File: src/rtl/vqueue_filler.sv
// Video queue filler: fetches fixed-length memory bursts into a write queue, walking a frame buffer.
// Optional frame restart input Vsync is built only when VQUEUE_FILLER_VSYNC_EN is defined.
module vqueue_filler #(
  parameter int addr_width  = 22,
  parameter int burst_len   = 8,
  parameter int frame_words = 24576
) (
  input  logic                  Clock,
  input  logic                  Reset,
  input  logic                  Enable,
  input  logic [addr_width-1:0] Base,
  output logic                  MemReq,
  output logic [addr_width-1:0] MemAddr,
  input  logic                  MemAck,
  input  logic                  MemValid,
  input  logic [31:0]           MemData,
  output logic                  QWrEn,
  output logic [31:0]           QData,
  input  logic                  QAlmostEmpty,
  output logic                  FrameStart
`ifdef VQUEUE_FILLER_VSYNC_EN
  ,
  input  logic                  Vsync
`endif
);

  // state  | meaning
  // IDLE   | waiting for Enable and a nearly empty queue
  // REQ    | burst request held until MemAck
  // DATA   | forwarding burst_len read words into the queue
  // SETTLE | two cycles for QAlmostEmpty to reflect the writes

  localparam int OFF_W      = $clog2(frame_words);
  localparam int CNT_W      = $clog2(burst_len);
  localparam int SETTLE_CYC = 2;

  typedef enum logic [1:0] {S_IDLE, S_REQ, S_DATA, S_SETTLE} state_t;

  state_t                r_state;
  state_t                w_next;
  logic [OFF_W-1:0]      r_offset;
  logic [OFF_W-1:0]      w_offset_eff;
  logic [OFF_W-1:0]      w_offset_next;
  logic [CNT_W-1:0]      r_word_cnt;
  logic [1:0]            r_settle_cnt;
  logic [addr_width-1:0] r_base;
  logic [addr_width-1:0] r_mem_addr;
  logic [addr_width-1:0] w_base_sel;
  logic                  r_qwren;
  logic [31:0]           r_qdata;
  logic                  r_frame_start;
  logic                  w_vsync_pend;
  logic                  w_start;
  logic                  w_word;
  logic                  w_last;
  logic                  w_frame_first;

`ifdef VQUEUE_FILLER_VSYNC_EN
  logic r_vsync_pend;

  // A pending restart is consumed at the next IDLE, so an in-flight burst always completes.
  always_ff @(posedge Clock) begin
    if (Reset)
      r_vsync_pend <= 1'b0;
    else if (r_state == S_IDLE)
      r_vsync_pend <= 1'b0;
    else if (Vsync)
      r_vsync_pend <= 1'b1;
  end

  assign w_vsync_pend = r_vsync_pend | Vsync;
`else
  assign w_vsync_pend = 1'b0;
`endif

  assign w_offset_eff  = w_vsync_pend ? '0 : r_offset;
  assign w_frame_first = (w_offset_eff == '0);
  assign w_base_sel    = w_frame_first ? Base : r_base;
  assign w_start       = (r_state == S_IDLE) && (w_next == S_REQ);
  assign w_word        = (r_state == S_DATA) && MemValid;
  assign w_last        = w_word && (r_word_cnt == CNT_W'(burst_len - 1));
  assign w_offset_next = (r_offset == OFF_W'(frame_words - burst_len)) ? '0
                                                                       : r_offset + OFF_W'(burst_len);

  always_ff @(posedge Clock) begin
    if (Reset)
      r_state <= S_IDLE;
    else
      r_state <= w_next;
  end

  always_comb begin
    w_next = r_state;
    case (r_state)
      S_IDLE:   if (Enable && QAlmostEmpty) w_next = S_REQ;
      S_REQ:    if (MemAck) w_next = S_DATA;
      S_DATA:   if (w_last) w_next = S_SETTLE;
      S_SETTLE: if (r_settle_cnt == 2'd0) w_next = S_IDLE;
      default:  w_next = S_IDLE;
    endcase
  end

  always_comb begin
    MemReq     = (r_state == S_REQ);
    MemAddr    = r_mem_addr;
    QWrEn      = r_qwren;
    QData      = r_qdata;
    FrameStart = r_frame_start;
  end

  always_ff @(posedge Clock) begin
    if (Reset) begin
      r_offset      <= '0;
      r_word_cnt    <= '0;
      r_settle_cnt  <= '0;
      r_base        <= '0;
      r_mem_addr    <= '0;
      r_qwren       <= 1'b0;
      r_qdata       <= '0;
      r_frame_start <= 1'b0;
    end else begin
      r_qwren       <= w_word;
      r_frame_start <= w_start && w_frame_first;
      if (w_word)
        r_qdata <= MemData;

      // Address and frame base are captured once per request so MemAddr stays put while REQ waits.
      if (w_start) begin
        r_mem_addr <= w_base_sel + addr_width'(w_offset_eff);
        if (w_frame_first)
          r_base <= Base;
      end

      if (w_last)
        r_offset <= w_offset_next;
      else if ((r_state == S_IDLE) && w_vsync_pend)
        r_offset <= '0;

      if (w_last)
        r_word_cnt <= '0;
      else if (w_word)
        r_word_cnt <= r_word_cnt + CNT_W'(1);

      if (w_last)
        r_settle_cnt <= 2'(SETTLE_CYC - 1);
      else if ((r_state == S_SETTLE) && (r_settle_cnt != 2'd0))
        r_settle_cnt <= r_settle_cnt - 2'd1;
    end
  end

endmodule

File: config.mk
export PLATFORM = asap7
export DESIGN_NAME = vqueue_filler
export DESIGN_NICKNAME = d
export VERILOG_FILES = /design/src/rtl/vqueue_filler.sv
export SDC_FILE = /design/constraint.sdc
export NUM_CORES = 1
export LEC_CHECK = 0
export ABC_CLOCK_PERIOD_IN_PS = 610
export BUFFER_PORTS_ARGS = -buffer_cell BUFx2_ASAP7_75t_R
export CORE_MARGIN = 3
export CORE_UTILIZATION = 39
export CORNER = TC
export DETAILED_ROUTE_END_ITERATION = 8
export GPL_TIMING_DRIVEN = 1
export PLACE_DENSITY_LB_ADDON = 0.25
export SLEW_MARGIN = 10
export SYNTH_ARGS = -nofsm -noshare
export SYNTH_HDL_FRONTEND = slang
export SYNTH_SLANG_ARGS = --single-unit
File: constraint.sdc
# times in ps, capacitances in fF
create_clock -name Clock -period 610 [get_ports Clock]
set_input_delay 61 -clock Clock [delete_from_list [all_inputs] [get_ports Clock]]
set_output_delay 61 -clock Clock [all_outputs]
set_load 5 [all_outputs]
Word-level counts from Yosys, hierarchy flattened
Index checks and enable logic that the tools add are counted.
Storage, ports and cells
  output and inout port bits: 57
  register bits: 100
  logic and storage cells: 42
  input port bits: 60
Cells by class
  reduce and logical (&&, ||, !) cells: 12
  equal/unequal tests: 6
  mux-type cells: 10
  add/subtract/negate cells: 4
Operators with widths (count)
  $mux 15: 2
  $add 22x15->22: 1
  $mux 22: 1
  $add 15x4->15 const B: 1
  $eq 15x15->1 const B: 1
  $logic_not 15->1: 1
  $mux 2: 4
  $pmux 2 s4: 1
  $logic_and 1x1->1: 6
  $eq 2x1->1 const B: 2
  $eq 2x2->1 const B: 2
  $logic_not 2->1: 2
  $reduce_bool 2->1: 2
  $add 3x1->3 const B: 1
  $eq 3x3->1 const B: 1
  $mux 1: 2
  $reduce_or 2->1: 1
  $sub 2x1->2 const B: 1

Logic depth before layout (Yosys ltp)
Gate-level depths: netlist (run 1).
  depth in word-level cells: 8
  mapped depth: 12
  gate-level depth less buffers: 9

Worst setup path after synthesis (run 1)
Ideal clock, no wire load.
  path type: register to register
  start point: reg r_state[0]
  end point: reg r_offset[14]
  arrival time: 425.0 ps
  cell stages (with the launch flop): 12
  library setup time: 21.5 ps
  buffers on the path: 2
  data required time: 588.5 ps
  period minus slack after synthesis: 446.5 ps
  slack: 163.5 ps
  cells stage by stage: DFFHQNx1 BUFx6f INVx2 OR3x1 BUFx3 OR4x1 OR4x1 OR3x1 OR3x1 OR4x1 OR3x1 AOI21x1
On the way
  longest elaborated chain between the ends: 3
RTL lines
  from (decl): line 39  | state_t r_state;
  from (signal assigned): line 89  | r_state <= w_next;
  $eq 2x2->1: line 80  | assign w_word = (r_state == S_DATA) && MemValid;
  $logic_and 1x1->1: line 80
  $logic_and 1x1->1: line 81  | assign w_last = w_word && (r_word_cnt == CNT_W'(burst_len - 1));
  to (signal assigned): line 135  | r_offset <= w_offset_next;
  to (decl): line 41  | logic [OFF_W-1:0] r_offset;
Every way passes these cells.
A chain may end at the register's enable or synchronous reset.

Worst setup path after layout (run 1)
  start point: reg r_offset[3]
  end point: reg r_mem_addr[20] (netlist: MemAddr[20])
On the way
  longest elaborated chain between the ends: 3
RTL lines
  $logic_not 15->1: line 77  | assign w_frame_first = (w_offset_eff == '0);
  $mux 22
  $add 22x15->22 *: line 129  | r_mem_addr <= w_base_sel + addr_width'(w_offset_eff);
  to (signal assigned): line 129
  to (decl): line 47  | logic [addr_width-1:0] r_mem_addr;
Every way passes the cells marked *; elsewhere a longest branch is shown, timed or not.

==> results.sh, run 1 <==
export IMPL_outcome="completed"
export IMPL_postCtsSetupBuffers=0
export IMPL_rows=50
export IMPL_dp_slack_ps=96.7
export IMPL_drcViolationCount=0
export IMPL_power_leakage_nw=77.1
export IMPL_power_density_nw_per_um2=4440
export IMPL_irDropWorstVdd_mv=1.51
export IMPL_synth_cell_types=35
export IMPL_place_congestion=0.554
export IMPL_timing_fmax_ghz=1.90
export IMPL_final_util=0.461
export IMPL_grt_pass1_vias=4859
export IMPL_arrival_ps=592
export IMPL_io_buffers=116
export IMPL_netlist_instances=581
export IMPL_crit_path_start_kind="flip-flop"
export IMPL_synthToLayoutAreaGrowth_pct=14.9
export IMPL_hold_depth=2
export IMPL_cts_resized=0
export IMPL_syn_area_sq_um=74.5
export IMPL_rsz0062_at_grt="no"
export IMPL_clock_skew_ps=5.11
export IMPL_r2r_start="r_offset[3]"
export IMPL_hpwl_mm=1.36
export IMPL_syn_nets=641
export IMPL_finalHoldWorstSlack_ps=18.8
export IMPL_antenna_cells=0
export IMPL_die_y_um=19.8
export IMPL_grt_total_usage=0.0522
export IMPL_cts_tree="built"
export IMPL_crit_required_ps=675
export IMPL_num_vias=5365
export IMPL_cap_violations=0
export IMPL_fp_dieArea_sq_um=393
export IMPL_ys_seq_area_frac=0.376
export IMPL_finalSetupViolCount=0
export IMPL_nets=734
export IMPL_critPathMaxStageDelay_ps=84
export IMPL_fin_crit_sh=0.864
export IMPL_cts_root_buf="BUFx4"
export IMPL_cts_buffer_depth=2
export IMPL_drv_slew=0
export IMPL_crit_path_frequent_cell="OA211x2"
export IMPL_dp_cells=763
export IMPL_drive_gt1_frac=0.448
export IMPL_slowest_stage="DFFHQNx1"
export IMPL_viasPerCell=6.89
export IMPL_grt_ovfl_total=0
export IMPL_io_pins=117
export IMPL_tns_ps=0
export IMPL_crit_path_end_kind="flip-flop"
export IMPL_dieWidth_um=19.8
export IMPL_cts_max_level=3
export IMPL_routedWlPerCell_um=2.25
export IMPL_grt_max_degree=69
export IMPL_holdCritStartpoint="MemData[5]"
export IMPL_grt_pass1_wl_mm=2.61
export IMPL_synth_seq_cells=96
export IMPL_initial_core_util=0.401
export IMPL_cts_made_buffers=9
export IMPL_detailed_place_area_sq_um=83.1
export IMPL_path_clk_slew_ps=33
export IMPL_syn_avg_cell_area_sq_um=0.128
export IMPL_reg2regPathDepth=9
export IMPL_worstMarginPinSlew_ps=223
export IMPL_ant_nets=0
export IMPL_design_area_sq_um=85.6
export IMPL_cts_hold_buffers_added=0
export IMPL_critPathKind="flip-flop to flip-flop"
export IMPL_drtIter0Drc=164
export IMPL_final_cells=779
export IMPL_core_area_sq_um=186
export IMPL_clk_latency_ps=68
export IMPL_setup_worst_path_start="r_offset[3]"
export IMPL_finalHoldViolations=0
export IMPL_crit_fanout=15
export IMPL_path_cells="AND4x2 -> NAND3x1 -> AOI211x1 -> OR4x1 -> AO211x2 -> OA211x2 -> OA22x2 -> OA211x2 -> AO221x1"
export IMPL_first_pass_iters=2
export IMPL_slew_headroom=0.304
export IMPL_layout_setup_ws_ps=83.0
export IMPL_synth_warnings=1
export IMPL_power_total_uw=381
export IMPL_period_minus_slack_ps=527
export IMPL_min_path_type="primary input to flip-flop"
export IMPL_clock_sinks=96
export IMPL_wl_mm=1.75
flip-flops by register name, summed over array words and instances (netlist names):
register	count
r_state	2
r_base	22
FrameStart	1
r_word_cnt	3
QWrEn	1
QData	32
r_settle_cnt	2
r_offset	12
MemAddr	21
synth_stat cells:
master,number,area [sq um]
AOI22x1,1,0.146
BUFx6f,2,0.292
AND4x1,12,1.22
XOR2x2,10,1.60
AO32x1,3,0.350
OA22x2,2,0.292
AOI211x1,8,1.40
BUFx4f,5,0.583
OR3x1,16,1.40
OAI21x1,5,0.583
OA211x2,71,8.28
AO211x2,3,0.700
AOI21x1,6,0.700
MAJx2,8,1.05
BUFx2,29,2.11
DFFHQNx1,96,28.0
OA31x2,2,0.437
INVx2,1,0.0583
AO21x1,22,1.92
NAND2x1,72,6.30
BUFx3,4,0.350
AND4x2,3,0.350
INVx1,80,3.50
XNOR2x2,17,2.73
OA21x2,15,1.53
AND3x1,14,1.22
OR2x2,13,1.14
NOR3x1,2,0.321
AND5x1,2,0.233
NAND3x1,5,0.802
NOR2x1,17,1.49
OR4x1,12,1.22
AND2x2,20,1.75
AO221x1,2,0.292
OAI22x1,1,0.146
worst max-delay path, delay by kind of cell (launching register included):
family | cells | cell delay (ps)
compound gates | 6 | 248
simple gates | 3 | 185
flops | 1 | 84
where the power goes:
group	switching, mW	internal (mW)	total (mW)
sequential	0.00662	0.197	0.204
clock	0.0749	0.0358	0.111
combinational	0.0353	0.0308	0.0662
total	0.117	0.264	0.381
cell families after synthesis:
logic type,after synthesis,share of synthesized area
AND/OR/NAND/NOR,188,0.234
AO/OA/AOI/OAI,141,0.225
buffers and inverters,121,0.0926
flip-flops,96,0.376
XOR/XNOR,27,0.0581
adder cells (fa/ha/maj),8,0.0141
per-layer routing:
layer / part of all wire / wire [um] / global-route usage / vias up
M4: 0.096 / 168 / 0.0210 / 68
M3: 0.40 / 700 / 0.0868 / 281
M2: 0.43 / 749 / 0.122 / 2861
M5: 0.076 / 133 / 0.0286 / 0
M1: - / - / - / 2155
M7: 0 / 0 / 0 / -
M6: 0 / 0 / 0 / 0
final cells by class:
cell class | instances | area (sq um)
Fill cell | 951 | 100
Timing Repair Buffer | 122 | 8.98
Sequential cell | 96 | 28.0
Clock buffer | 9 | 0.919
Clock inverter | 7 | 1.63
Tap cell | 100 | 2.92
Inverter | 81 | 3.57
Multi-Input combinational cell | 364 | 39.6
cell usage in the layout, fill, tap and decap left out, drive strengths merged, types with 12 or more instances in the layout:
master and n:
OR2 13, XNOR2 17, BUF 131, NAND2 72
OA211 71, DFFHQN 96, INV 84, OA21 15
NOR2 17, AND2 20, AND4 15, OR3 16
OR4 12, AO21 22, AND3 14
path summary, 6_finish.rpt:
check                end  slack [ps]
max          MemAddr[20]          83
min             QData[5]          19
max reg2reg  MemAddr[20]          83
min reg2reg   MemAddr[1]          58
Note: power is estimated with default switching activity, not from simulation.
==> run 2, diff against run 1 <==
--- a/config.mk
+++ b/config.mk
@@ -5,8 +5,10 @@
 export SDC_FILE = /design/constraint.sdc
 export NUM_CORES = 1
 export LEC_CHECK = 0
-export ABC_CLOCK_PERIOD_IN_PS = 610
+export ABC_CLOCK_PERIOD_IN_PS = 450
 export BUFFER_PORTS_ARGS = -buffer_cell BUFx2_ASAP7_75t_R
+export CELL_PAD_IN_SITES_DETAIL_PLACEMENT = 0
+export CELL_PAD_IN_SITES_GLOBAL_PLACEMENT = 1
 export CORE_MARGIN = 3
 export CORE_UTILIZATION = 39
 export CORNER = TC
==> constraint.sdc (replaced) <==
# times in ps, capacitances in fF
create_clock -name Clock -period 450 [get_ports Clock]
set_input_delay 45 -clock Clock [delete_from_list [all_inputs] [get_ports Clock]]
set_output_delay 45 -clock Clock [all_outputs]
set_load 5 [all_outputs]
==> run 2 against run 1 <==
Effect of this change: clock-buffer cell count grew 1; combinational power grew 44%; sequential power grew 35%; core utilization grew 1.8 points; flip-flop and latch count is the same; register-to-register slack lost 65 ps.
==> results.sh, run 2 (synthesis gave the netlist of run 1 again) <==
export IMPL_crit_path_end_kind="flip-flop"
export IMPL_dp_cells=784
export IMPL_irDropWorstVdd_mv=1.49
export IMPL_crit_path_start_kind="flip-flop"
export IMPL_num_vias=5518
export IMPL_cts_max_level=3
export IMPL_cts_root_buf="BUFx4"
export IMPL_io_buffers=116
export IMPL_core_area_sq_um=186
export IMPL_outcome="completed"
export IMPL_cts_made_buffers=9
export IMPL_n_fill_cell=983
export IMPL_regToRegSetupSlack_ps=18
export IMPL_fin_crit_sh=0.959
export IMPL_drtIter0Drc=135
export IMPL_power_density_nw_per_um2=5790
export IMPL_drive_gt1_frac=0.486
export IMPL_final_cells=829
export IMPL_reg2regPathDepth=10
export IMPL_grt_total_usage=0.0527
export IMPL_hold_depth=2
export IMPL_power_leakage_nw=82.9
export IMPL_crit_fanout=15
export IMPL_multi_input_area_sq_um=39.6
export IMPL_synthToLayoutAreaGrowth_pct=19.4
export IMPL_hpwl_mm=1.37
export IMPL_grt_ovfl_total=0
export IMPL_dieWidth_um=19.8
export IMPL_finalSetupViolCount=0
export IMPL_drcViolationCount=0
export IMPL_cap_violations=0
export IMPL_die_y_um=19.8
export IMPL_r2r_start="r_offset[6]"
export IMPL_clock_sinks=96
export IMPL_rows=50
export IMPL_grt_max_degree=69
export IMPL_min_path_type="primary input to flip-flop"
export IMPL_clock_skew_ps=4.96
export IMPL_place_congestion=0.537
export IMPL_cts_tree="built"
export IMPL_arrival_ps=496
export IMPL_fp_dieArea_sq_um=393
export IMPL_timing_fmax_ghz=2.32
export IMPL_wl_mm=1.77
export IMPL_io_pins=117
export IMPL_final_util=0.478
export IMPL_clk_latency_ps=68
export IMPL_slew_headroom=0.278
export IMPL_grt_pass1_vias=4898
export IMPL_critPathKind="flip-flop to flip-flop"
export IMPL_crit_required_ps=514
export IMPL_period_minus_slack_ps=432
export IMPL_grt_pass1_wl_mm=2.63
export IMPL_routedWlPerCell_um=2.13
export IMPL_worstReg2RegEnd="MemAddr[20]"
export IMPL_first_pass_iters=3
export IMPL_finalHoldWorstSlack_ps=4.77
export IMPL_largest_register_ff_count=32
export IMPL_rsz0062_at_grt="no"
export IMPL_drv_slew=0
export IMPL_mostFrequentLayoutCell="BUFx2"
export IMPL_tns_ps=0
export IMPL_path_clk_slew_ps=32
export IMPL_worstMarginPinSlew_ps=231
export IMPL_cts_buffer_depth=2
export IMPL_mostFrequentLayoutCells="BUFx2 (146), DFFHQNx1 (96), INVx1 (79)"
export IMPL_worst_hold_path_endpoint="QData[28]"
export IMPL_nets=784
export IMPL_ant_nets=0
export IMPL_initial_core_util=0.401
export IMPL_antenna_cells=0
export IMPL_cts_resized=0
export IMPL_viasPerCell=6.66
export IMPL_finalHoldViolations=0
export IMPL_regArea_sq_um=28.0
export IMPL_holdCritStartpoint="MemData[28]"
==> run 2: power by group <==
group,total (mW),leakage [nW],internal [mW],switching (mW)
Sequential,0.276,21.3,0.267,0.00840
Combinational,0.0956,59.6,0.0462,0.0494
Clock,0.144,1.96,0.0476,0.0966
==> run 2: cell type report <==
type,count,share of cell area
multi-input combinational,364,0.445
clock inverter,6,0.00967
sequential,96,0.315
timing repair buffer,172,0.146
clock buffer,10,0.0111
tap,100,0.0328
inverter,81,0.0402
==> run 2: repair_timing <==
action,CTS,global route
setup buffers,0,0
endpoints found under the hold margin,0,29
hold buffers,0,29
==> run 2: per-stage QoR <==
step                cell area (sq um)  power (mW)  worst slack (ps)
floorplan                        74.5       0.354              3.49
global placement                 85.0       0.378              31.5
detailed placement               85.0       0.379              27.2
CTS                              86.8       0.516              20.5
global route                     88.9       0.532              9.02
finish                           88.9       0.515              18.2
==> run 2: how the worst max path moves through the flow <==
stage	start	endpoint	slack (ps)	cells past startpoint
2_1_floorplan	r_state[0]	r_offset[14]	3	11
3_3_place_gp	r_offset[13]	MemAddr[16]	32	10
3_5_place_dp	r_offset[6]	MemAddr[20]	27	10
4_1_cts	r_offset[6]	MemAddr[20]	21	10
5_1_grt	r_offset[6]	MemAddr[20]	9	10
6_report	r_offset[6]	MemAddr[20]	18	10
==> run 2: per-layer routing <==
| layer | GRT usage | wire length [um] |
|---|---|---|
| M2 | 0.122 | 737 |
| M3 | 0.0895 | 728 |
| M4 | 0.0193 | 160 |
| M5 | 0.0294 | 141 |
| M6 | 0 | 0 |
| M7 | 0 | 0 |
==> run 2: worst max-delay path, stage by stage (launching register included) <==
cell and delay (ps):
DFFHQNx1 59, AND4x2 61, NAND3x1 19, BUFx3 31, AO21x1 30, XNOR2x2 34
OR4x1 39, OA211x2 36, OA22x2 45, OA211x2 38, AO221x1 31
==> run 3, diff against run 2 <==
--- a/config.mk
+++ b/config.mk
@@ -5,7 +5,7 @@
 export SDC_FILE = /design/constraint.sdc
 export NUM_CORES = 1
 export LEC_CHECK = 0
-export ABC_CLOCK_PERIOD_IN_PS = 450
+export ABC_CLOCK_PERIOD_IN_PS = 365
 export BUFFER_PORTS_ARGS = -buffer_cell BUFx2_ASAP7_75t_R
 export CELL_PAD_IN_SITES_DETAIL_PLACEMENT = 0
 export CELL_PAD_IN_SITES_GLOBAL_PLACEMENT = 1
==> constraint.sdc (replaced) <==
# times in ps, capacitances in fF
create_clock -name Clock -period 365 [get_ports Clock]
set_input_delay 36.5 -clock Clock [delete_from_list [all_inputs] [get_ports Clock]]
set_output_delay 36.5 -clock Clock [all_outputs]
set_load 5 [all_outputs]
==> run 3 against run 2 <==
Effect of this change: the run now ends with negative setup slack unresolved; flip-flop and latch count unchanged; first-iteration DRC count is 3.7% lower; register-to-register slack lost 63 ps; core utilization grew 4.7 points; via count up 6.0%; sequential share of layout area fell by 2.8 points; final area up 9.8%; hold slack better by 5.7 ps; total power rose by 28%.
==> results.sh, run 3 (synthesis gave the netlist of run 1 again) <==
export IMPL_outcome="complete, but fails checks"
export IMPL_violations="negative setup slack"
export IMPL_viasPerCell=6.41
export IMPL_rsz0062_at_grt="yes"
export IMPL_routedWlPerCell_um=2.06
export IMPL_wl_m3_um=808
export IMPL_power_leakage_nw=97.2
export IMPL_worstReg2RegEnd="MemAddr[17]"
export IMPL_arrival_ps=476
export IMPL_cts_buffer_depth=2
export IMPL_irDropWorstVdd_mv=2.21
export IMPL_grt_max_degree=69
export IMPL_grt_total_usage=0.0567
export IMPL_ant_nets=0
export IMPL_cap_violations=0
export IMPL_grt_pass1_wl_mm=2.87
export IMPL_final_util=0.525
export IMPL_antenna_cells=0
export IMPL_min_path_type="primary input to flip-flop"
export IMPL_dieWidth_um=19.8
export IMPL_synthToLayoutAreaGrowth_pct=31.1
export IMPL_drcViolationCount=0
export IMPL_crit_path_frequent_cell="BUFx6f"
export IMPL_clock_skew_ps=5.35
export IMPL_crit_required_ps=431
export IMPL_largest_register_ff_count=32
export IMPL_power_total_uw=658
export IMPL_cts_made_buffers=9
export IMPL_cts_root_buf="BUFx4"
export IMPL_endpoint="MemAddr[17]"
export IMPL_r2r_start="r_offset[3]"
export IMPL_drt_m2_wl_um=790
export IMPL_io_pins=117
export IMPL_io_buffers=116
export IMPL_initial_core_util=0.401
export IMPL_worstMarginPinSlew_ps=223
export IMPL_grt_ovfl_total=0
export IMPL_fp_dieArea_sq_um=393
export IMPL_finalHoldWorstSlack_ps=10.5
export IMPL_wl_m4_um=183
export IMPL_crit_path_end_kind="flip-flop"
export IMPL_place_congestion=0.551
export IMPL_clk_latency_ps=69
export IMPL_nets=868
export IMPL_cts_tree="built"
export IMPL_dp_slack_ps=-50.5
export IMPL_grt_pass1_vias=5495
export IMPL_clock_sinks=96
export IMPL_critPathMaxStageDelay_ps=60
export IMPL_regToRegSetupSlack_ps=-45
export IMPL_path_cells="AND4x2 -> BUFx6f -> AND4x1 -> AOI211x1 -> OR4x1 -> AO211x2 -> OA211x2 -> OA22x2 -> BUFx6f -> AND3x1 -> OR3x1"
export IMPL_mostFrequentLayoutCells="BUFx2 (171), DFFHQNx1 (96), INVx1 (79)"
export IMPL_first_pass_iters=4
export IMPL_cpLargestDelayFamily="simple AND/OR/NAND/NOR gates"
export IMPL_die_y_um=19.8
export IMPL_path_depth=11
export IMPL_reg2regPathDepth=11
export IMPL_drtIter0Drc=130
export IMPL_path_clk_slew_ps=34
export IMPL_drive_gt1_frac=0.541
export IMPL_crit_fanout=7
export IMPL_period_minus_slack_ps=410
export IMPL_worst_path_buf_inv=2
export IMPL_rows=50
export IMPL_tns_ps=-476
export IMPL_slowest_stage="DFFHQNx1"
export IMPL_mostFrequentLayoutCell="BUFx2"
export IMPL_fin_crit_sh=1.12
export IMPL_crit_path_start_kind="flip-flop"
export IMPL_drv_slew=0
export IMPL_critPathKind="flip-flop to flip-flop"
export IMPL_finalHoldViolations=0
export IMPL_finalSetupViolCount=15
export IMPL_power_density_nw_per_um2=6740
export IMPL_slew_headroom=0.304
export IMPL_num_vias=5851
export IMPL_cts_max_level=3
export IMPL_core_area_sq_um=186
export IMPL_wl_mm=1.88
export IMPL_hpwl_mm=1.45
export IMPL_timing_fmax_ghz=2.44
export IMPL_setup_worst_path_start="r_offset[3]"
export IMPL_layout_setup_ws_ps=-45.0
==> run 3: area by class of cell <==
| type | count | area, sq um |
|---|---|---|
| fill | 935 | 88.2 |
| timing repair buffer | 256 | 20.7 |
| inverter | 81 | 3.59 |
| clock buffer | 9 | 0.919 |
| multi-input combinational | 364 | 40.0 |
| clock inverter | 7 | 1.62 |
| sequential | 96 | 28.0 |
| tap | 100 | 2.92 |
==> run 3: where the power goes <==
group	switching [mW]	internal, mW
clock	0.127	0.0604
combinational	0.0643	0.0663
sequential	0.0102	0.329
==> run 3: per-stage QoR <==
step	area, sq um	cells
finish	97.7	913
global route	97.7	913
CTS	97.1	906
detailed placement	89.2	828
global placement	89.2	828
floorplan	74.8	581
==> run 3: worst min-delay path by stage <==
| stage | slack (ps) | end | cells after the start | start |
|---|---|---|---|---|
| after CTS | 0.5 | r_state[1] | 3 | MemAck |
| after global placement | 58 | MemAddr[1] | 1 | MemAddr[1] |
| after global routing | 5 | QData[13] | 3 | MemData[13] |
| after detailed placement | 59 | MemAddr[1] | 1 | MemAddr[1] |
| final | 11 | QData[13] | 3 | MemData[13] |
| after floorplan | 56 | QData[0] | 1 | MemData[0] |
==> run 3: worst register-to-register path: stages (launching register included) <==
cell,delay [ps]
DFFHQNx1,60
AND4x2,49
BUFx6f,25
AND4x1,40
AOI211x1,17
OR4x1,47
AO211x2,26
OA211x2,36
OA22x2,40
BUFx6f,26
AND3x1,15
OR3x1,26
==> run 3: layer usage <==
metal / vias up / track usage / share of wire
M1: 2422 / - / -
M2: 3100 / 0.131 / 0.42
M5: 0 / 0.0227 / 0.053
M3: 266 / 0.102 / 0.43
M6: 0 / 0 / 0
M7: - / 0 / 0
M4: 63 / 0.0218 / 0.097
==> run 3: timing repair <==
action                                 CTS  global route
gates cloned                             0             0
hold buffers                            54             1
setup endpoints to repair               15            17
pin swaps                               28            15
setup buffers                            8             6
endpoints found under the hold margin   54             1
resized for setup                        6             0
